<file path="config.mk">
export PLATFORM = ihp-sg13g2
export DESIGN_NAME = uart_tx_frame_scheduler_flat
export DESIGN_NICKNAME = d
export VERILOG_FILES = /design/src/rtl/uart_tx_frame_scheduler_if.sv /design/src/rtl/uart_tx_frame_scheduler.sv /design/src/flat_wrapper.sv
export SDC_FILE = /design/constraint.sdc
export NUM_CORES = 1
export LEC_CHECK = 0
export BUFFER_PORTS_ARGS = -buffer_cell sg13g2_buf_1
export CELL_PAD_IN_SITES_DETAIL_PLACEMENT = 1
export CELL_PAD_IN_SITES_GLOBAL_PLACEMENT = 1
export CORE_MARGIN = 20
export CORE_UTILIZATION = 45
export CTS_CLUSTER_SIZE = 6
export DETAILED_ROUTE_END_ITERATION = 6
export HOLD_SLACK_MARGIN = 0.06
export PLACE_DENSITY = 0.92
export SYNTH_ARGS = -nofsm -noshare
export SYNTH_HDL_FRONTEND = slang
export SYNTH_SLANG_ARGS = --single-unit
</file>
<file path="constraint.sdc">
create_clock -name CLK -period 2.1 [get_ports CLK]
set_input_delay 0.105 -clock CLK [delete_from_list [all_inputs] [get_ports CLK]]
set_output_delay 0.105 -clock CLK [all_outputs]
set_load 0.01 [all_outputs]
</file>
<file path="src/rtl/uart_tx_frame_scheduler_if.sv">
// Handshake bundle between the frame scheduler, the per-channel FWFT byte sources
// and the UART byte transmitter.
interface uart_tx_frame_scheduler_if #(
  parameter int NUM_REQ = 4
);
  logic [NUM_REQ-1:0]   Req;
  logic [8*NUM_REQ-1:0] Req_Len;
  logic [8*NUM_REQ-1:0] Byte_Data;
  logic [NUM_REQ-1:0]   Byte_Valid;
  logic [NUM_REQ-1:0]   Byte_Pop;
  logic [NUM_REQ-1:0]   Grant;
  logic                 Send_Sig;
  logic [7:0]           TX_Data;
  logic                 TX_Done_Sig;
  logic                 Busy;
  logic                 Frame_Done;
  logic                 Err_Underrun;
  logic                 Err_Ack;

  modport master (
    input  Req, Req_Len, Byte_Data, Byte_Valid, TX_Done_Sig,
    output Byte_Pop, Grant, Send_Sig, TX_Data, Busy, Frame_Done, Err_Underrun, Err_Ack
  );

  modport slave (
    output Req, Req_Len, Byte_Data, Byte_Valid, TX_Done_Sig,
    input  Byte_Pop, Grant, Send_Sig, TX_Data, Busy, Frame_Done, Err_Underrun, Err_Ack
  );
endinterface

</file>
<file path="src/rtl/uart_tx_frame_scheduler.sv">
// Round-robin frame scheduler: wraps a granted channel's payload as
// HDR0 HDR1 ID LEN payload CHK and feeds it byte by byte to one UART transmitter.
module uart_tx_frame_scheduler #(
  parameter int         NUM_REQ      = 4,
  parameter logic [7:0] HDR0         = 8'hEB,
  parameter logic [7:0] HDR1         = 8'h90,
  parameter int         UNDERRUN_MAX = 1024,
  parameter int         ACK_TIMEOUT  = 65535,
  parameter int         GAP_CYCLES   = 16
) (
  input logic                       CLK,
  input logic                       RSTn,
  uart_tx_frame_scheduler_if.master bus
);

  localparam int IDX_W     = (NUM_REQ > 1) ? $clog2(NUM_REQ) : 1;
  localparam int CNT_MAX_A = (UNDERRUN_MAX > ACK_TIMEOUT) ? UNDERRUN_MAX : ACK_TIMEOUT;
  localparam int CNT_MAX   = (CNT_MAX_A > GAP_CYCLES) ? CNT_MAX_A : GAP_CYCLES;
  localparam int CNT_W     = $clog2(CNT_MAX + 1);

  typedef enum logic [2:0] {IDLE, ARB, LOAD, SEND, WAIT_ACK, WAIT_DONE, GAP} state_t;

  state_t             state_reg, state_next;
  logic [IDX_W-1:0]   ptr_reg, ptr_next;
  logic [IDX_W-1:0]   gidx_reg, gidx_next;
  logic [NUM_REQ-1:0] grant_reg, grant_next;
  logic [7:0]         len_reg, len_next;
  logic [8:0]         idx_reg, idx_next;
  logic [7:0]         chk_reg, chk_next;
  logic [CNT_W-1:0]   cnt_reg, cnt_next;
  logic [7:0]         tx_data_reg, tx_data_next;
  logic               underrun_reg, underrun_next;
  logic               frame_done_reg, frame_done_next;
  logic               err_underrun_reg, err_underrun_next;
  logic               err_ack_reg, err_ack_next;

  logic [7:0] len_lane  [NUM_REQ];
  logic [7:0] data_lane [NUM_REQ];

  for (genvar gi = 0; gi < NUM_REQ; gi++) begin : g_lane
    assign len_lane[gi]  = bus.Req_Len[8*gi +: 8];
    assign data_lane[gi] = bus.Byte_Data[8*gi +: 8];
  end

  // Frame position: 0 HDR0, 1 HDR1, 2 ID, 3 LEN, 4..LEN+3 payload, LEN+4 CHK
  logic [8:0] len_ext;
  logic       is_payload, is_last, byte_ready;
  logic [7:0] id_byte, cur_byte;

  assign len_ext    = {1'b0, len_reg};
  assign is_payload = (idx_reg >= 9'd4) && (idx_reg < len_ext + 9'd4);
  assign is_last    = (idx_reg == len_ext + 9'd4);
  assign id_byte    = {{(8-IDX_W){1'b0}}, gidx_reg};
  assign byte_ready = !is_payload || underrun_reg || bus.Byte_Valid[gidx_reg];

  always_comb begin
    cur_byte = chk_reg;
    if (idx_reg == 9'd0)      cur_byte = HDR0;
    else if (idx_reg == 9'd1) cur_byte = HDR1;
    else if (idx_reg == 9'd2) cur_byte = id_byte;
    else if (idx_reg == 9'd3) cur_byte = len_reg;
    else if (is_payload)      cur_byte = underrun_reg ? 8'h00 : data_lane[gidx_reg];
  end

  // First active requester strictly after the pointer, wrapping around
  logic             arb_found;
  logic [IDX_W-1:0] arb_idx, cand;

  always_comb begin
    arb_found = 1'b0;
    arb_idx   = ptr_reg;
    cand      = '0;
    for (int k = 1; k <= NUM_REQ; k++) begin
      cand = IDX_W'((int'(ptr_reg) + k) % NUM_REQ);
      if (!arb_found && bus.Req[cand]) begin
        arb_found = 1'b1;
        arb_idx   = cand;
      end
    end
  end

  always_comb begin
    state_next        = state_reg;
    ptr_next          = ptr_reg;
    gidx_next         = gidx_reg;
    grant_next        = grant_reg;
    len_next          = len_reg;
    idx_next          = idx_reg;
    chk_next          = chk_reg;
    cnt_next          = cnt_reg;
    tx_data_next      = tx_data_reg;
    underrun_next     = underrun_reg;
    frame_done_next   = 1'b0;
    err_underrun_next = 1'b0;
    err_ack_next      = 1'b0;

    case (state_reg)
      IDLE: if (|bus.Req) state_next = ARB;

      ARB: begin
        if (arb_found) begin
          grant_next    = NUM_REQ'(1) << arb_idx;
          ptr_next      = arb_idx;
          gidx_next     = arb_idx;
          len_next      = len_lane[arb_idx];
          chk_next      = 8'h00;
          idx_next      = 9'd0;
          cnt_next      = '0;
          underrun_next = 1'b0;
          state_next    = LOAD;
        end else begin
          state_next = IDLE;
        end
      end

      LOAD: begin
        if (!byte_ready) begin
          // Once the source has starved long enough the rest of the payload is padded
          if (cnt_reg == CNT_W'(UNDERRUN_MAX - 1)) begin
            underrun_next     = 1'b1;
            err_underrun_next = 1'b1;
            cnt_next          = '0;
          end else begin
            cnt_next = cnt_reg + CNT_W'(1);
          end
        end else if (bus.TX_Done_Sig) begin
          tx_data_next = cur_byte;
          cnt_next     = '0;
          state_next   = SEND;
        end
      end

      SEND: begin
        if (idx_reg >= 9'd2 && !is_last) chk_next = chk_reg ^ tx_data_reg;
        cnt_next   = '0;
        state_next = WAIT_ACK;
      end

      WAIT_ACK: begin
        if (!bus.TX_Done_Sig) begin
          state_next = WAIT_DONE;
        end else if (cnt_reg == CNT_W'(ACK_TIMEOUT - 1)) begin
          err_ack_next = 1'b1;
          grant_next   = '0;
          cnt_next     = '0;
          state_next   = GAP;
        end else begin
          cnt_next = cnt_reg + CNT_W'(1);
        end
      end

      WAIT_DONE: begin
        if (bus.TX_Done_Sig) begin
          cnt_next = '0;
          if (is_last) begin
            frame_done_next = 1'b1;
            grant_next      = '0;
            state_next      = GAP;
          end else begin
            idx_next   = idx_reg + 9'd1;
            state_next = LOAD;
          end
        end
      end

      GAP: begin
        if (cnt_reg >= CNT_W'(GAP_CYCLES - 1)) begin
          cnt_next   = '0;
          state_next = IDLE;
        end else begin
          cnt_next = cnt_reg + CNT_W'(1);
        end
      end

      default: state_next = IDLE;
    endcase
  end

  always_ff @(posedge CLK or negedge RSTn) begin
    if (!RSTn) begin
      state_reg        <= IDLE;
      ptr_reg          <= IDX_W'(NUM_REQ - 1);
      gidx_reg         <= '0;
      grant_reg        <= '0;
      len_reg          <= 8'h00;
      idx_reg          <= 9'd0;
      chk_reg          <= 8'h00;
      cnt_reg          <= '0;
      tx_data_reg      <= 8'h00;
      underrun_reg     <= 1'b0;
      frame_done_reg   <= 1'b0;
      err_underrun_reg <= 1'b0;
      err_ack_reg      <= 1'b0;
    end else begin
      state_reg        <= state_next;
      ptr_reg          <= ptr_next;
      gidx_reg         <= gidx_next;
      grant_reg        <= grant_next;
      len_reg          <= len_next;
      idx_reg          <= idx_next;
      chk_reg          <= chk_next;
      cnt_reg          <= cnt_next;
      tx_data_reg      <= tx_data_next;
      underrun_reg     <= underrun_next;
      frame_done_reg   <= frame_done_next;
      err_underrun_reg <= err_underrun_next;
      err_ack_reg      <= err_ack_next;
    end
  end

  assign bus.Send_Sig     = (state_reg == SEND);
  assign bus.Byte_Pop     = (state_reg == SEND && is_payload && !underrun_reg) ? grant_reg : '0;
  assign bus.Grant        = grant_reg;
  assign bus.TX_Data      = tx_data_reg;
  assign bus.Busy         = (state_reg != IDLE);
  assign bus.Frame_Done   = frame_done_reg;
  assign bus.Err_Underrun = err_underrun_reg;
  assign bus.Err_Ack      = err_ack_reg;

endmodule

</file>
<file path="src/flat_wrapper.sv">
// flat-port wrapper written by rule: the top's interface ports become plain ports
module uart_tx_frame_scheduler_flat 
#(
  parameter int         NUM_REQ      = 4,
  parameter logic [7:0] HDR0         = 8'hEB,
  parameter logic [7:0] HDR1         = 8'h90,
  parameter int         UNDERRUN_MAX = 1024,
  parameter int         ACK_TIMEOUT  = 65535,
  parameter int         GAP_CYCLES   = 16
)
  (CLK, RSTn, bus_Req, bus_Req_Len, bus_Byte_Data, bus_Byte_Valid, bus_TX_Done_Sig, bus_Byte_Pop, bus_Grant, bus_Send_Sig, bus_TX_Data, bus_Busy, bus_Frame_Done, bus_Err_Underrun, bus_Err_Ack);
  uart_tx_frame_scheduler_if #(.NUM_REQ(NUM_REQ)) bus_i ();
  input logic CLK;
  input logic RSTn;
  input wire logic [$bits(bus_i.Req)-1:0] bus_Req;
  input wire logic [$bits(bus_i.Req_Len)-1:0] bus_Req_Len;
  input wire logic [$bits(bus_i.Byte_Data)-1:0] bus_Byte_Data;
  input wire logic [$bits(bus_i.Byte_Valid)-1:0] bus_Byte_Valid;
  input wire logic [$bits(bus_i.TX_Done_Sig)-1:0] bus_TX_Done_Sig;
  output wire logic [$bits(bus_i.Byte_Pop)-1:0] bus_Byte_Pop;
  output wire logic [$bits(bus_i.Grant)-1:0] bus_Grant;
  output wire logic [$bits(bus_i.Send_Sig)-1:0] bus_Send_Sig;
  output wire logic [$bits(bus_i.TX_Data)-1:0] bus_TX_Data;
  output wire logic [$bits(bus_i.Busy)-1:0] bus_Busy;
  output wire logic [$bits(bus_i.Frame_Done)-1:0] bus_Frame_Done;
  output wire logic [$bits(bus_i.Err_Underrun)-1:0] bus_Err_Underrun;
  output wire logic [$bits(bus_i.Err_Ack)-1:0] bus_Err_Ack;
  assign bus_i.Req = bus_Req;
  assign bus_i.Req_Len = bus_Req_Len;
  assign bus_i.Byte_Data = bus_Byte_Data;
  assign bus_i.Byte_Valid = bus_Byte_Valid;
  assign bus_i.TX_Done_Sig = bus_TX_Done_Sig;
  assign bus_Byte_Pop = bus_i.Byte_Pop;
  assign bus_Grant = bus_i.Grant;
  assign bus_Send_Sig = bus_i.Send_Sig;
  assign bus_TX_Data = bus_i.TX_Data;
  assign bus_Busy = bus_i.Busy;
  assign bus_Frame_Done = bus_i.Frame_Done;
  assign bus_Err_Underrun = bus_i.Err_Underrun;
  assign bus_Err_Ack = bus_i.Err_Ack;
  uart_tx_frame_scheduler #(.NUM_REQ(NUM_REQ), .HDR0(HDR0), .HDR1(HDR1), .UNDERRUN_MAX(UNDERRUN_MAX), .ACK_TIMEOUT(ACK_TIMEOUT), .GAP_CYCLES(GAP_CYCLES)) u_core (.CLK(CLK), .RSTn(RSTn), .bus(bus_i));
endmodule
</file>
<file path="ihp-sg13g2_excerpts/config.mk">
# Some lines of ihp-sg13g2/config.mk
# A value set with ?= is a default, which the design's own settings replace.
export DONT_USE_CELLS += \
sg13g2_lgcp_1 \
sg13g2_sighold \
sg13g2_slgcp_1 \
sg13g2_dfrbp_2
export IO_PLACER_V ?= Metal2
export IO_PLACER_H ?= Metal3
export CORE_MARGIN ?= 17.5
export PLACE_DENSITY ?= 0.65
export MIN_ROUTING_LAYER    ?= Metal2
export MAX_ROUTING_LAYER    ?= Metal5
</file>
<file path="ihp-sg13g2_excerpts/tech.lef">
# Some lines of ihp-sg13g2/lef/sg13g2_tech.lef
LAYER Metal2
  TYPE ROUTING ;
  DIRECTION VERTICAL ;
  PITCH 0.48 ;
  WIDTH 0.20 ;
END Metal2
LAYER Metal3
  TYPE ROUTING ;
  DIRECTION HORIZONTAL ;
  PITCH 0.42 ;
  WIDTH 0.20 ;
END Metal3
LAYER Metal4
  TYPE ROUTING ;
  DIRECTION VERTICAL ;
  PITCH 0.48 ;
  WIDTH 0.20 ;
END Metal4
LAYER Metal5
  TYPE ROUTING ;
  DIRECTION HORIZONTAL ;
  PITCH 0.42 ;
  WIDTH 0.20 ;
END Metal5
# Some lines of ihp-sg13g2/lef/sg13g2_stdcell.lef
SITE CoreSite
  CLASS CORE ;
  SIZE 0.48 BY 3.78 ;
END CoreSite
</file>
<file path="ihp-sg13g2_excerpts/setRC.tcl">
# Some lines of ihp-sg13g2/setRC.tcl
# kohm/um and pF/um, for estimates until the routed wires are extracted.
set_layer_rc -layer Metal2 -resistance 2.53519E-03 -capacitance 1.69121E-04
set_layer_rc -layer Metal3 -resistance 1.54329E-03 -capacitance 1.82832E-04
set_layer_rc -layer Metal4 -resistance 6.31424E-04 -capacitance 1.66454E-04
set_layer_rc -layer Metal5 -resistance 6.84051E-04 -capacitance 8.57431E-05
set_wire_rc -signal -resistance 2.07259E-03 -capacitance 1.73072E-04
set_wire_rc -clock -resistance 2.48603E-03 -capacitance 1.44812E-04
</file>
<file path="ihp-sg13g2_excerpts/cells.lib">
/* An excerpt, not the whole library; the values are those that the flow read. Cells: for some kinds
   of gate, the type with the most instances after synthesis of the first run. Some cells of the
   worst setup path after synthesis of the first run are included. Some of that path's arcs have
   their delay table, with only the index points near the path's slews and loads. Where several
   tables fit an arc's edges, the slowest sets its delay; tables that set no delay on this path are
   left out. Other cells, attributes and tables are omitted. */
/* ihp-sg13g2/lib/sg13g2_stdcell_typ_1p20V_25C.lib */
library (sg13g2_stdcell_typ_1p20V_25C) {
  delay_model : table_lookup;
  capacitive_load_unit (1,pf);
  leakage_power_unit : "1pW";
  time_unit : "1ns";
  voltage_unit : "1V";
  nom_temperature : 25;
  nom_voltage : 1.2;
  operating_conditions (sg13g2_stdcell_typ_1p20V_25C) {
    process : 1;
    temperature : 25;
    voltage : 1.2;
  }
  lu_table_template (TIMING_DELAY_7x7ds1) {
    variable_1 : input_net_transition;
    variable_2 : total_output_net_capacitance;
  }
  cell (sg13g2_a21o_1) {
    area : 12.7008;
    pin (X) {
      direction : "output";
      function : "((A1*A2)+B1)";
      timing () {
        related_pin : "B1";
        timing_sense : positive_unate;
        timing_type : combinational;
        when : "(A1 * !A2)";
        cell_fall (TIMING_DELAY_7x7ds1) {
          index_1 ("0.0186, 0.0966, 0.174");
          index_2 ("0.001, 0.0234, 0.039");
          values ( \
            "0.0901402, 0.154753, 0.190701", \
            "0.12255, 0.187535, 0.223801", \
            "0.146158, 0.212662, 0.249121" \
          );
        }
      }
    }
    pin (A1) {
      direction : "input";
      capacitance : 0.00271758;
    }
    pin (A2) {
      direction : "input";
      capacitance : 0.00280734;
    }
    pin (B1) {
      direction : "input";
      capacitance : 0.00263163;
    }
  }
  cell (sg13g2_buf_4) {
    area : 14.5152;
    pin (X) {
      direction : "output";
      function : "A";
      timing () {
        related_pin : "A";
        timing_sense : positive_unate;
        timing_type : combinational;
        cell_rise (TIMING_DELAY_7x7ds1) {
          index_1 ("0.0966, 0.174, 0.3294");
          index_2 ("0.001, 0.0936, 0.156");
          values ( \
            "0.112562, 0.189354, 0.233147", \
            "0.142069, 0.221334, 0.264958", \
            "0.186016, 0.270647, 0.313167" \
          );
        }
      }
    }
    pin (A) {
      direction : "input";
      capacitance : 0.00370215;
    }
  }
  cell (sg13g2_dfrbpq_1) {
    area : 48.9888;
    cell_leakage_power : 510.516;
    pin (Q) {
      direction : "output";
      function : "IQ";
      timing () {
        related_pin : "CLK";
        timing_sense : non_unate;
        timing_type : rising_edge;
        cell_rise (TIMING_DELAY_7x7ds1) {
          index_1 ("0.0186, 0.0966, 0.174");
          index_2 ("0.001, 0.0234");
          values ( \
            "0.156312, 0.221556", \
            "0.193883, 0.259702", \
            "0.219552, 0.28525" \
          );
        }
      }
    }
    pin (CLK) {
      direction : "input";
      capacitance : 0.00276968;
    }
    pin (D) {
      direction : "input";
      capacitance : 0.00141962;
    }
    pin (RESET_B) {
      direction : "input";
      capacitance : 0.00508666;
    }
    ff (IQ,IQN) {
      clear : "RESET_B'";
      clocked_on : "CLK";
      next_state : "D";
    }
  }
  cell (sg13g2_nand2_1) {
    area : 7.2576;
    cell_leakage_power : 81.2456;
    pin (Y) {
      direction : "output";
      function : "!(A*B)";
    }
    pin (A) {
      direction : "input";
      capacitance : 0.00288593;
    }
    pin (B) {
      direction : "input";
      capacitance : 0.00297812;
    }
  }
  cell (sg13g2_o21ai_1) {
    area : 9.072;
    cell_leakage_power : 126.64;
    pin (Y) {
      direction : "output";
      function : "!((A1+A2)*B1)";
      timing () {
        related_pin : "A1";
        timing_sense : negative_unate;
        timing_type : combinational;
        cell_fall (TIMING_DELAY_7x7ds1) {
          index_1 ("0.0966, 0.174");
          index_2 ("0.001, 0.0234, 0.039");
          values ( \
            "0.0732122, 0.176555, 0.241735", \
            "0.089886, 0.206298, 0.274053" \
          );
        }
      }
    }
    pin (A1) {
      direction : "input";
      capacitance : 0.00337155;
    }
    pin (A2) {
      direction : "input";
      capacitance : 0.0033406;
    }
    pin (B1) {
      direction : "input";
      capacitance : 0.00320963;
    }
  }
  cell (sg13g2_xnor2_1) {
    area : 14.5152;
    pin (Y) {
      direction : "output";
      function : "!(A^B)";
      timing () {
        related_pin : "B";
        timing_sense : non_unate;
        timing_type : combinational;
        cell_rise (TIMING_DELAY_7x7ds1) {
          index_1 ("0.0966, 0.174");
          index_2 ("0.001, 0.0234, 0.039");
          values ( \
            "0.0754391, 0.216223, 0.306536", \
            "0.0931871, 0.250497, 0.341779" \
          );
        }
      }
    }
    pin (A) {
      direction : "input";
      capacitance : 0.00562179;
    }
    pin (B) {
      direction : "input";
      capacitance : 0.00508831;
    }
  }
}
</file>
Word-level counts from Yosys, hierarchy flattened. Cells that the tools add are included.

Add/subtract/negate cells: 7. $lt $le $gt $ge: 11. Eq/ne operators: 26. Shift operators: 1. Mux-type cells: 75. Bitwise operators: 3. Reductions and logical operators: 32.

Operators by type and width (count): two-way mux 16 bit (7); two-way mux 8 bit (12); case mux 16 bit (6 select lines) (1); binary-select mux 8 bit (select 2 bit) (2); two-way mux 9 bit (3); two-way mux 3 bit (8); two-way mux 4 bit (6); two-way mux 1 bit (21); case mux 3 bit (7 select lines) (1); equality test 9 x 2 -> 1 bit, second input constant (2); case mux 9 bit (2 select lines) (1); adder 16 x 1 -> 16 bit, second input constant (1); equality test 16 x 10 -> 1 bit, second input constant (1); equality test 16 bit, second input constant (1); >= comparator 16 x 4 -> 1 bit, second input constant (1); inequality test 2 x 1 -> 1 bit, second input constant (8); case mux 8 bit (2 select lines) (1); less-than comparator 2 x 3 -> 1 bit, second input constant (5); case mux 4 bit (3 select lines) (1); AND reduction 6 bit (2); binary-select mux 1 bit (select 2 bit) (5); two-way mux 2 bit (5); inequality test 2 bit, second input constant (5); adder 8 x 3 -> 9 bit, second input constant (1); other kinds (29) (54).

Register bits: 64. Input bits: 75.

Longest topological paths before layout. Gate-level depths: netlist of the first run.

Depth after elaboration: 17. Mapped depth: 12.

Worst setup path before layout of the first run. Ideal clock, no wire load.

Kind: reg2reg. Start point: reg u_core.len_reg[2]. End point: reg u_core.tx_data_reg[6] (netlist: u_core.bus.TX_Data[6]). Setup time: 0.119 ns. Arrival time: 1.551 ns. Slack: 0.430 ns. Cell stages (with the launch flop): 12. Period minus slack after synthesis: 1.670 ns. Path through: dfrbpq_1 > buf_8 > nand3_1 > xnor2_1 > nor2_1 > nor4_2 > o21ai_1 > buf_4 > o21ai_1 > buf_4 > mux2_1 > a21o_1.

Longest elaborated chain between the ends: 8. Elaborated cells between the ends (all ways): 12. Classes of those cells: add/sub: 1; order compare: 1; mux: 5; reduce/logical: 5.

RTL lines: from (decl) (RTL line uart_tx_frame_scheduler.sv:27) `logic [7:0] len_reg, len_next;`; from (signal assigned) (RTL line uart_tx_frame_scheduler.sv:199) `len_reg <= len_next;`; adder 8 x 3 -> 9 bit (*) (RTL line uart_tx_frame_scheduler.sv:51) `assign is_payload = (idx_reg >= 9'd4) && (idx_reg < len_ext + 9'd4);`; less-than comparator 9 bit (*) (RTL line uart_tx_frame_scheduler.sv:51); logical AND 1 bit (*) (RTL line uart_tx_frame_scheduler.sv:51); two-way mux 8 bit (RTL line uart_tx_frame_scheduler.sv:62) `else if (is_payload) cur_byte = underrun_reg ? 8'h00 : data_lane[gidx_reg];`; two-way mux 8 bit (RTL line uart_tx_frame_scheduler.sv:61) `else if (idx_reg == 9'd3) cur_byte = len_reg;`; two-way mux 8 bit (RTL line uart_tx_frame_scheduler.sv:60) `else if (idx_reg == 9'd2) cur_byte = id_byte;`; two-way mux 8 bit (RTL line uart_tx_frame_scheduler.sv:59) `else if (idx_reg == 9'd1) cur_byte = HDR1;`; two-way mux 8 bit (RTL line uart_tx_frame_scheduler.sv:58) `if (idx_reg == 9'd0) cur_byte = HDR0;`; to (signal assigned) (RTL line uart_tx_frame_scheduler.sv:203) `tx_data_reg <= tx_data_next;`; to (decl) (RTL line uart_tx_frame_scheduler.sv:31) `logic [7:0] tx_data_reg, tx_data_next;`.

Mark *: on every way between the ends. The rest lies on a longest branch, timed or not. A chain may end at the register's enable or synchronous reset.

Worst setup path after layout of the first run.
Start point: reg u_core.len_reg[2]. End point: reg u_core.cnt_reg[2].

Longest elaborated chain between the ends: 8.

RTL lines: adder 8 x 3 -> 9 bit (RTL line uart_tx_frame_scheduler.sv:51); less-than comparator 9 bit (RTL line uart_tx_frame_scheduler.sv:51); logical AND 1 bit (RTL line uart_tx_frame_scheduler.sv:51); logical NOT 1 bit (RTL line uart_tx_frame_scheduler.sv:54) `assign byte_ready = !is_payload || underrun_reg || bus.Byte_Valid[gidx_reg];`; logical OR 1 bit (2 in series) (RTL line uart_tx_frame_scheduler.sv:54); two-way mux 16 bit (RTL line uart_tx_frame_scheduler.sv:117) `if (!byte_ready) begin`; case mux 16 bit (6 select lines) (RTL line uart_tx_frame_scheduler.sv:97) `case (state_reg)`; to (signal assigned) (RTL line uart_tx_frame_scheduler.sv:202) `cnt_reg <= cnt_next;`; to (decl) (RTL line uart_tx_frame_scheduler.sv:30) `logic [CNT_W-1:0] cnt_reg, cnt_next;`.

Every way passes these cells.

Use of the excerpt's cells after synthesis of the first run.
Cells by type: dfrbpq_1 (count 64, area of all instances 3135.3 um2); nand2_1 (count 44, area of all instances 319.3 um2); o21ai_1 (count 41, area of all instances 372.0 um2); xnor2_1 (count 14, area of all instances 203.2 um2); a21o_1 (count 14, area of all instances 177.8 um2); buf_4 (count 4, area of all instances 58.1 um2); types not in the excerpt (28) (count 344, area of all instances 3935.2 um2); all cells (count 525, area of all instances 8200.9 um2).

Slew, load and delay along the worst setup path after synthesis of the first run. Ideal clock, no wire load.

Kind: reg2reg. Clock arrival at the launching flip-flop: 0.0000 ns.

Arcs: dfrbpq_1 (pins CLK->Q, edge in and out rise->rise, slew at the input 0.0000 ns, fanout 4, output load 0.0196 pF, cell delay 0.2016 ns); buf_8 (pins A->X, edge in and out rise->rise, slew at the input 0.0887 ns, fanout 10, output load 0.0287 pF, cell delay 0.1009 ns); nand3_1 (pins A->Y, edge in and out rise->fall, slew at the input 0.0308 ns, fanout 2, output load 0.0101 pF, cell delay 0.1042 ns); xnor2_1 (pins B->Y, edge in and out fall->rise, slew at the input 0.1075 ns, fanout 3, output load 0.0090 pF, cell delay 0.1288 ns); nor2_1 (pins B->Y, edge in and out rise->fall, slew at the input 0.1144 ns, fanout 1, output load 0.0057 pF, cell delay 0.0631 ns); nor4_2 (pins B->Y, edge in and out fall->rise, slew at the input 0.0430 ns, fanout 3, output load 0.0094 pF, cell delay 0.1647 ns); o21ai_1 (pins A1->Y, edge in and out rise->fall, slew at the input 0.1446 ns, fanout 1, output load 0.0036 pF, cell delay 0.0962 ns); buf_4 (pins A->X, edge in and out fall->fall, slew at the input 0.0548 ns, fanout 5, output load 0.0209 pF, cell delay 0.0937 ns); o21ai_1 (pins A1->Y, edge in and out fall->rise, slew at the input 0.0320 ns, fanout 3, output load 0.0140 pF, cell delay 0.1635 ns); buf_4 (pins A->X, edge in and out rise->rise, slew at the input 0.1736 ns, fanout 10, output load 0.0396 pF, cell delay 0.1749 ns); mux2_1 (pins S->X, edge in and out rise->fall, slew at the input 0.0613 ns, fanout 1, output load 0.0026 pF, cell delay 0.1615 ns); a21o_1 (pins B1->X, edge in and out fall->fall, slew at the input 0.0348 ns, fanout 1, output load 0.0014 pF, cell delay 0.0981 ns).

Arrival time: 1.5511 ns. Data required time: 1.9811 ns. Slack: 0.4300 ns.

==> impl_metrics.csv, run 1 <==
group,metric,value,unit
timing,finClkSkew,0.00517,ns
placed_design,gp_congestion,0.469,
setup_path,cp_slowest_cell,"nor4_1",
routing,wl_per_cell,33.4,microns
routing,vias_per_cell,7.05,
setup_path,startpoint,"u_core.len_reg[2]$_DFFE_PN0P_",
global_route,antenna_found_initial,0,
clock_tree,clk_path_buf_depth,2,
global_route,grt_start_max_net_pins,17,
floorplan,die_w,175,microns
setup_path,crit_type,"flop to flop",
clock_tree,clk_latency,0.33,ns
floorplan,rows,35,
setup_path,crit_path_max_fanout,8,
setup_path,cp_data_required_time,2.31,ns
timing,tightest_slew,0.543,ns
routing,final_antenna_net_count,0,
synthesis,syn_area,8200,sq um
cells_and_area,antennaDiodeCount,0,
synthesis,yosysTopAreaCellShare,38.2,%
setup_path,arrival,2.27,ns
setup_path,path_common_cell,"buf_1",
clock_tree,cts_root_buf,"buf_4",
cells_and_area,drive_gt1_share,7.01,%
power,leakage,492,nW
routing,drt_iter0_drc,409,
synthesis,synth_comb_area_leader,"simple AND/OR/NAND/NOR gates",
power,ir_drop,7.42,mV
floorplan,core,17800,sq um
synthesis,ys_ff_latch,64,
synthesis,synthDistinctLibCells,34,
cells_and_area,fill_cells,1267,
setup_path,critPathBufInv,5,
floorplan,die_h,175,microns
global_route,grt_pass1_wl,31800,microns
synthesis,synth-compound-area-share,13.0,%
timing,finalSetupViolations,0,
synthesis,yosys.area.top_type,"dfrbpq_1",
clock_tree,cts.clk_slew.worst_paths,0.03,ns
setup_path,regToRegStartpoint,"u_core.len_reg[2]$_DFFE_PN0P_",
timing,period_needed,2.06,ns
global_route,grt_usage,9.11,%
routing,dr.pass1.iters,5,
clock_tree,cts_tree,"done",
placed_design,pre_cts_ws,0.172,ns
routing,route.detailed.drc,0,
setup_path,crit_chain,"buf_8, xnor2_1, nor2_2, nor4_1, nor4_2, buf_1, buf_1, o21ai_1, buf_1, buf_1, a21oi_1, a22oi_1, nand2_1",
setup_path,setup.worst_path.start_class,"flop",
floorplan,taps,0,
cells_and_area,final_cell_mix,"143 x buf_1, 60 x dfrbpq_1, 44 x nand2_1",
synthesis,syn_nets,600,
min_path,holdCritPathClass,"input port to flop",
setup_path,endpoint_kind,"flop",
cells_and_area,final_util,52.9,%
timing,fin_crit_sh,98.3,%
clock_tree,h-tree-depth,4,
timing,fmax,0.484,GHz
floorplan,io-pin-count,96,
clock_tree,cts_buffers,17,
timing,fanout_violations,1,
clock_tree,clock-sinks,64,
routing,drt-total-wl,21900,microns
setup_path,path_delay_family,"buffers and inverters",
power,powerDensity,609,nW/um^2
synthesis,synthCells,525,
floorplan,die-area,30600,sq um
timing,slew_headroom,78.3,%
placed_design,port_buffers,95,
synthesis,ys_seq_area_share,38.2,%
cells_and_area,mostFrequentLayoutCell,"buf_1",
synthesis,muxShareOfSynthArea,13.7,%
synthesis,synth_xor_area_share,4.07,%
synthesis,ys.warnings.count,1,
timing,setup_slack,0.0357,ns
run,cap_viol_max_count,0,
outcome,status,"complete, but fails checks",
synthesis,syn_avg_cell_area,15.6,sq um
cells_and_area,layout.nets,733,
min_path,hold_start,"bus_Req_Len[0]",
power,finalPower,0.00573,W
setup_path,ff2ff_setup_slack,0.04,ns
placed_design,dp_hpwl,16400,microns
global_route,grt_pass1_vias,4382,
global_route,overflow,0,
timing,drv_slew,0,
cells_and_area,area_delta_synth_final,14.8,%
synthesis,yosys.area_share.simple,23.9,%
cells_and_area,largest_reg_flops,16,
floorplan,start_util,46.1,%
routing,num_vias,4627,
outcome,violations,"max-fanout violations",
clock_tree,postCtsHoldBufs,0,
timing,hold_viol_final,0,
setup_path,max_stage_delay,0.27,ns
synthesis,synthTopCellsByArea,"dfrbpq_1 38%, mux4_1 7.9%, mux2_1 5.8%",
## timing repair
item,CTS,global route
setup buffers,1,9
setup endpoints to repair,4,6
pin swaps,1,7
gates resized for setup,6,12
## cells by family (layout without fill, tap and decap cells)
kind of cell,after synthesis,after routing
muxes,43,43
and+or+nand+nor,217,217
buffers and inverters,72,203
DFF,64,64
AOI/OAI and AO/OA,106,106
xor gates and xnor gates,23,23
## worst paths after layout
kind	to	cells past startpoint
setup reg to reg	u_core.cnt_reg[2]$_DFFE_PN0P_	13
hold / removal	u_core.len_reg[0]$_DFFE_PN0P_	3
setup / recovery	u_core.cnt_reg[2]$_DFFE_PN0P_	13
min in group asynchronous	u_core.cnt_reg[11]$_DFFE_PN0P_	1
hold reg to reg	u_core.cnt_reg[15]$_DFFE_PN0P_	2
max in group asynchronous	u_core.idx_reg[2]$_DFFE_PN0P_	3
## report_power, final
part	internal [W]	switching, W
registers	0.00212	0.000243
logic	0.00117	0.00128
clock network	0.000572	0.000348
## metal layers
metal	up-vias	global-route usage (%)	wire [microns]
Metal1	2174	-	-
Metal5	-	0	5
Metal2	2222	26.9	13100
Metal3	228	11.1	7300
Metal4	3	0.443	1500
## per-stage QoR
stage / cells / TNS [ns] / hold WS, ns / area (sq um)
after floorplan: 525 / 0 / 0.202 / 8200
after global placement: 629 / 0 / 0.291 / 8880
after detailed placement: 629 / 0 / 0.309 / 8880
after CTS: 647 / 0 / 0.112 / 9300
after global routing: 656 / -0.619 / 0.118 / 9410
final: 656 / 0 / 0.131 / 9410
## cells in the mapped netlist (all sizes together)
library cell	n
and2	15
nand3b	3
or2	6
dfrbpq	64
a21o	14
nand2b	23
or3	1
o21ai	41
buf	43
xnor2	14
mux2	26
a221oi	7
a22oi	6
or4	1
nand2	46
nor2b	14
and4	3
nand3	11
inv	29
nor3	20
mux4	17
xor2	9
nor4	11
a21oi	38
nor2	42
nand4	16
and3	5
## area by class of cell
type	instances	area [sq um]	area share [%]
clock buffer	17	392	4.16
inverter	29	158	1.68
multi-input combinational	389	4500	47.8
sequential	64	3140	33.4
timing repair buffer	157	1220	13.0
## worst reg2reg max path, delay by kind of cell, from the launching register on
kind                   cells  stage delay [ns]
AO/OA/AOI/OAI              3             0.46
XOR/XNOR                   1             0.14
buffers and inverters      5             0.61
flip-flops                 1             0.23
AND/OR/NAND/NOR            4             0.50
Power figures use the tool's default switching activity.
==> run 2, diff against run 1 <==
==> constraint.sdc (replaced) <==
create_clock -name CLK -period 2.4 [get_ports CLK]
set_input_delay 0.12 -clock CLK [delete_from_list [all_inputs] [get_ports CLK]]
set_output_delay 0.12 -clock CLK [all_outputs]
set_load 0.01 [all_outputs]
==> run 2 against run 1 <==
  * The flow still finishes with violations (max-fanout violations)
  * Register-to-register slack gained 0.12 ns
  * Sequential cell count unchanged
  * Sequential share of layout area up 0.68 points
  * Highest routed layer unchanged
  * Critical path depth fell by 2
  * Maximum frequency decreased by 8.1%
  * Worst setup slack gained 0.12 ns
  * Final cell count is 2.4% lower
  * Non-clock buffer count fell by 16
==> impl_metrics.csv, run 2 (synthesized netlist as in run 1, its figures left out) <==
group,metric,value,unit
outcome,status,"complete, but fails checks",
outcome,violations,"max-fanout violations",
floorplan,core,17800,sq um
clock_tree,clock-sinks,64,
floorplan,die-area,30600,sq um
clock_tree,cts_root_buf,"buf_4",
floorplan,rows,35,
power,powerDensity,525,nW/um^2
clock_tree,cts_tree,"done",
setup_path,crit_type,"flop to flop",
setup_path,cp_slowest_cell,"o21ai_1",
setup_path,cp_data_required_time,2.61,ns
global_route,grt_start_max_net_pins,17,
floorplan,die_h,175,microns
setup_path,endpoint_kind,"flop",
power,ir_drop,9.98,mV
power,leakage,505,nW
cells_and_area,largest_reg_flops,16,
routing,dr.pass1.iters,4,
placed_design,dp_hpwl,16100,microns
global_route,grt_usage,8.86,%
timing,slew_headroom,83.3,%
cells_and_area,antennaDiodeCount,0,
routing,wl_metal3,6780,microns
routing,final_antenna_net_count,0,
routing,drt-total-wl,20100,microns
timing,period_needed,2.25,ns
timing,fmax,0.445,GHz
setup_path,arrival,2.46,ns
timing,finalSetupViolations,0,
clock_tree,clk_latency,0.33,ns
timing,fanout_violations,1,
timing,rsz0062_at_grt,"no",
routing,metal4_length,1040,microns
timing,tns,0,ns
setup_path,critPathBufInv,3,
timing,whs,0.0796,ns
min_path,holdCritPathClass,"input port to async pin",
clock_tree,h-tree-depth,4,
cells_and_area,final_util,51.7,%
global_route,grt_pass1_vias,4389,
timing,tightest_slew,0.418,ns
setup_path,setup.worst_path.start_class,"flop",
routing,wl_per_cell,31.4,microns
cells_and_area,area_delta_synth_final,12.2,%
clock_tree,cts_buffers,17,
timing,fin_crit_sh,93.6,%
timing,finClkSkew,0.00543,ns
global_route,antenna_found_initial,0,
setup_path,max_stage_delay,0.30,ns
placed_design,pre_cts_ws,0.254,ns
timing,drv_slew,0,
timing,setup_slack,0.154,ns
cells_and_area,final_cell_mix,"140 x buf_1, 64 x dfrbpq_1, 44 x nand2_1",
setup_path,crit_chain,"buf_1, xnor2_1, a22oi_1, a221oi_1, nor4_2, o21ai_1, buf_1, buf_1, mux2_1, a21oi_1, mux2_1",
timing,hold_viol_final,0,
clock_tree,cts.clk_slew.worst_paths,0.03,ns
cells_and_area,mostFrequentLayoutCell,"buf_1",
global_route,overflow,0,
floorplan,io-pin-count,96,
setup_path,path_common_cell,"buf_1",
cells_and_area,fill_cells,1269,
run,cap_viol_max_count,0,
floorplan,die_w,175,microns
setup_path,crit_path_max_fanout,8,
routing,route.detailed.drc,0,
routing,vias_per_cell,6.86,
clock_tree,postCtsHoldBufs,0,
routing,drt_iter0_drc,329,
clock_tree,clk_path_buf_depth,2,
placed_design,gp_congestion,0.469,
cells_and_area,finish.instance_area,9200,sq um
placed_design,post_dp_cell_area,8790,sq um
setup_path,path_delay_family,"compound AO/OA/AOI/OAI gates",
floorplan,start_util,46.1,%
floorplan,taps,0,
global_route,grt_pass1_wl,31000,microns
cells_and_area,layout.nets,717,
setup_path,ff2ff_setup_slack,0.15,ns
routing,num_vias,4391,
placed_design,port_buffers,95,
routing,wl_metal2,12300,microns
cells_and_area,drive_gt1_share,4.22,%
run 2: final timing paths:
| path | startpoint | end | depth (start not counted) |
|---|---|---|---|
| min in group CLK | bus_TX_Done_Sig | u_core.bus.Err_Ack$_DFF_PN0_ | 3 |
| worst min register to register | u_core.bus.TX_Data[7]$_DFFE_PN0P_ | u_core.bus.TX_Data[7]$_DFFE_PN0P_ | 2 |
| max in group asynchronous | RSTn | u_core.len_reg[2]$_DFFE_PN0P_ | 3 |
| worst max register to register | u_core.len_reg[2]$_DFFE_PN0P_ | u_core.bus.TX_Data[0]$_DFFE_PN0P_ | 11 |
| worst min-delay path | RSTn | u_core.bus.Err_Underrun$_DFF_PN0_ | 1 |
| worst max-delay path | u_core.len_reg[2]$_DFFE_PN0P_ | u_core.bus.TX_Data[0]$_DFFE_PN0P_ | 11 |
run 2: worst register-to-register path: cells and delay by family, from the launching register on:
kind,cells,stage delay (ns)
AOI/OAI and AO/OA,4,0.73
xor gates and xnor gates,1,0.14
buffers and inverters,3,0.58
DFF,1,0.25
muxes,2,0.31
and+or+nand+nor,1,0.11
run 2: repair_timing:
action | in CTS | in global routing
setup endpoints to repair | 2 | 1
setup buffers | 0 | 1
pin swaps | 0 | 1
gates resized for setup | 1 | 0
run 2: layer usage:
metal   up-vias  share of wire, %  track usage [%]
Metal3      155                34             10.7
Metal5        -              0.11                0
Metal2     2093                61             26.4
Metal1     2141                 -                -
Metal4        2               5.2            0.398
run 2: metrics by stage:
stage	total power [W]	instances
after floorplan	0.00357	525
after global placement	0.00389	622
after detailed placement	0.00400	622
after CTS	0.00485	639
after global routing	0.00510	640
final	0.00483	640
run 2: power breakdown:
part           total, W  internal (W)  switching [W]
Combinational   0.00198      0.000937        0.00105
Sequential      0.00205       0.00184       0.000207
Clock          0.000798      0.000501       0.000296
run 2: final cells by class:
cell class	instances	area [sq um]	area share [%]
repair buffers	141	1030	11.1
multi-input cells	389	4490	48.8
flip-flops and latches	64	3140	34.1
inverters	29	158	1.72
clock buffers	17	392	4.26
==> run 3, diff against run 2 <==
==> constraint.sdc (replaced) <==
create_clock -name CLK -period 2.7 [get_ports CLK]
set_input_delay 0.135 -clock CLK [delete_from_list [all_inputs] [get_ports CLK]]
set_output_delay 0.135 -clock CLK [all_outputs]
set_load 0.01 [all_outputs]
==> run 3 against run 2 <==
  * The flow still finishes with violations (max-fanout violations)
  * Sequential cell count unchanged
  * Cell area about the same
  * Non-clock buffer count increased by 1
  * Worst setup slack improved by 0.034 ns
  * Global-route usage increased by 0.15 points
  * Sequential power decreased by 11%
  * Hold slack improved by 0.027 ns
  * Clock-buffer cell count unchanged
  * Clock skew increased by 0.0026 ns
  * First-iteration DRC count decreased by 9.4%
  * Clock power decreased by 10%
  * Die area unchanged
  * Critical endpoint is now bus_Byte_Pop[3]
==> impl_metrics.csv, run 3 (synthesized netlist as in run 1, its figures left out) <==
group,metric,value,unit
routing,wl_metal3,7090,microns
setup_path,crit_type,"flop to output port",
timing,period_needed,2.51,ns
timing,finalSetupViolations,0,
routing,num_vias,4482,
min_path,holdCritPathClass,"input port to flop",
outcome,status,"complete, but fails checks",
cells_and_area,mostFrequentLayoutCell,"buf_1",
global_route,overflow,0,
clock_tree,clk_path_buf_depth,2,
placed_design,dp_hpwl,16300,microns
min_path,hold_start,"bus_TX_Done_Sig",
timing,slew_headroom,81.0,%
routing,vias_per_cell,6.99,
setup_path,ff2ff_setup_slack,0.34,ns
floorplan,start_util,46.1,%
setup_path,crit_path_max_fanout,8,
clock_tree,cts_buffers,17,
global_route,grt_pass1_wl,31200,microns
placed_design,place_inst,619,
setup_path,reg2reg_depth,10,
floorplan,rows,35,
cells_and_area,layout.nets,718,
clock_tree,clk_latency,0.33,ns
setup_path,arrival,2.38,ns
min_path,hold_depth,3,
routing,final_antenna_net_count,0,
placed_design,port_buffers,95,
clock_tree,cts_tree,"done",
floorplan,die_w,175,microns
cells_and_area,antennaDiodeCount,0,
timing,fin_crit_sh,93.0,%
timing,setup_slack,0.188,ns
floorplan,die-area,30600,sq um
outcome,violations,"max-fanout violations",
routing,wl_metal2,12600,microns
timing,tightest_slew,0.477,ns
timing,fanout_violations,1,
run,cap_viol_max_count,0,
setup_path,reg2reg_to,"u_core.bus.TX_Data[6]$_DFFE_PN0P_",
floorplan,core,17800,sq um
cells_and_area,fill_cells,1262,
routing,dr.pass1.iters,5,
timing,tns,0,ns
routing,wl_per_cell,32.6,microns
clock_tree,post-cts-setup-buffer-count,0,
setup_path,regToRegStartpoint,"u_core.len_reg[3]$_DFFE_PN0P_",
global_route,antenna_found_initial,0,
power,leakage,508,nW
floorplan,taps,0,
clock_tree,postCtsHoldBufs,0,
power,ir_drop,7.98,mV
routing,drt-total-wl,20900,microns
routing,drt_iter0_drc,298,
clock_tree,h-tree-depth,4,
routing,route.detailed.drc,0,
cells_and_area,final_cell_mix,"140 x buf_1, 64 x dfrbpq_1, 44 x nand2_1",
setup_path,cp_data_required_time,2.57,ns
cells_and_area,instances_no_fill,641,
clock_tree,cts.clk_slew.worst_paths,0.03,ns
clock_tree,clock-sinks,64,
floorplan,die_h,175,microns
timing,hold_viol_final,0,
routing,metal4_length,1240,microns
floorplan,io-pin-count,96,
clock_tree,ctsResizeCount,0,
placed_design,gp_congestion,0.471,
clock_tree,cts_root_buf,"buf_4",
setup_path,endpoint_kind,"output port",
power,powerDensity,471,nW/um^2
timing,finClkSkew,0.00802,ns
global_route,grt_pass1_vias,4352,
cells_and_area,largest_reg_flops,16,
setup_path,setup.worst_path.start_class,"flop",
placed_design,pre_cts_ws,0.276,ns
power,finalPower,0.00433,W
timing,fmax,0.398,GHz
cells_and_area,drive_gt1_share,4.21,%
timing,drv_slew,0,
global_route,grt_start_max_net_pins,17,
global_route,grt_usage,9.00,%
min_path,min_to,"u_core.bus.Err_Ack$_DFF_PN0_",
timing,whs,0.106,ns
cells_and_area,area_delta_synth_final,12.2,%
==> run 3: cell count changes in the layout (fill, tap and decap cells not counted) <==
cell / change
buf_4: +1
nor4_1: +1
nor4_2: -1
==> run 3: where the power goes <==
group          total, W  internal (W)  switching, W
Combinational   0.00179      0.000836      0.000955
Clock          0.000718      0.000446      0.000272
Sequential      0.00182       0.00164      0.000185
Total           0.00433       0.00292       0.00141
==> run 3: metrics by stage <==
| step | instance area, sq um | util, % |
|---|---|---|
| final | 9200 | 51.8 |
| after global routing | 9200 | 51.8 |
| after CTS | 9160 | 51.5 |
| after detailed placement | 8770 | 49.3 |
| after global placement | 8770 | 49.3 |
| after floorplan | 8200 | - |
==> run 3: critical path, cell delays in order (launching register included) <==
cell and delay (ns):
dfrbpq_1 0.19, buf_1 0.17, nand3_1 0.20, xnor2_1 0.22, nor2_1 0.10, nor4_2 0.24, o21ai_1 0.28, nor4_1 0.38
and2_1 0.17, buf_1 0.11
==> run 3: per-layer routing <==
| layer | global-route usage, % | part of all wire (%) | vias up |
|---|---|---|---|
| Metal1 | - | - | 2142 |
| Metal2 | 27.0 | 60 | 2152 |
| Metal3 | 10.6 | 34 | 188 |
| Metal4 | 0.457 | 5.9 | 0 |
| Metal5 | 0 | 0 | - |
==> run 3: cell type report <==
type                    count  area [sq um]  share of cell area [%]
flip-flops and latches     64          3140                    34.1
multi-input cells         389          4480                    48.7
inverters                  29           158                    1.71
clock buffers              17           392                    4.26
repair buffers            142          1040                    11.3
==> run 3: worst max-delay path by stage <==
stage,from,to,slack [ns]
finish,u_core.len_reg[3]$_DFFE_PN0P_,bus_Byte_Pop[3],0.19
detailed placement,u_core.len_reg[3]$_DFFE_PN0P_,u_core.bus.TX_Data[6]$_DFFE_PN0P_,0.28
global placement,u_core.len_reg[3]$_DFFE_PN0P_,u_core.bus.TX_Data[4]$_DFFE_PN0P_,0.50
global route,u_core.len_reg[3]$_DFFE_PN0P_,bus_Byte_Pop[1],-0.02
floorplan,u_core.len_reg[2]$_DFFE_PN0P_,u_core.bus.TX_Data[6]$_DFFE_PN0P_,1.03
CTS,u_core.len_reg[3]$_DFFE_PN0P_,bus_Byte_Pop[3],0.07
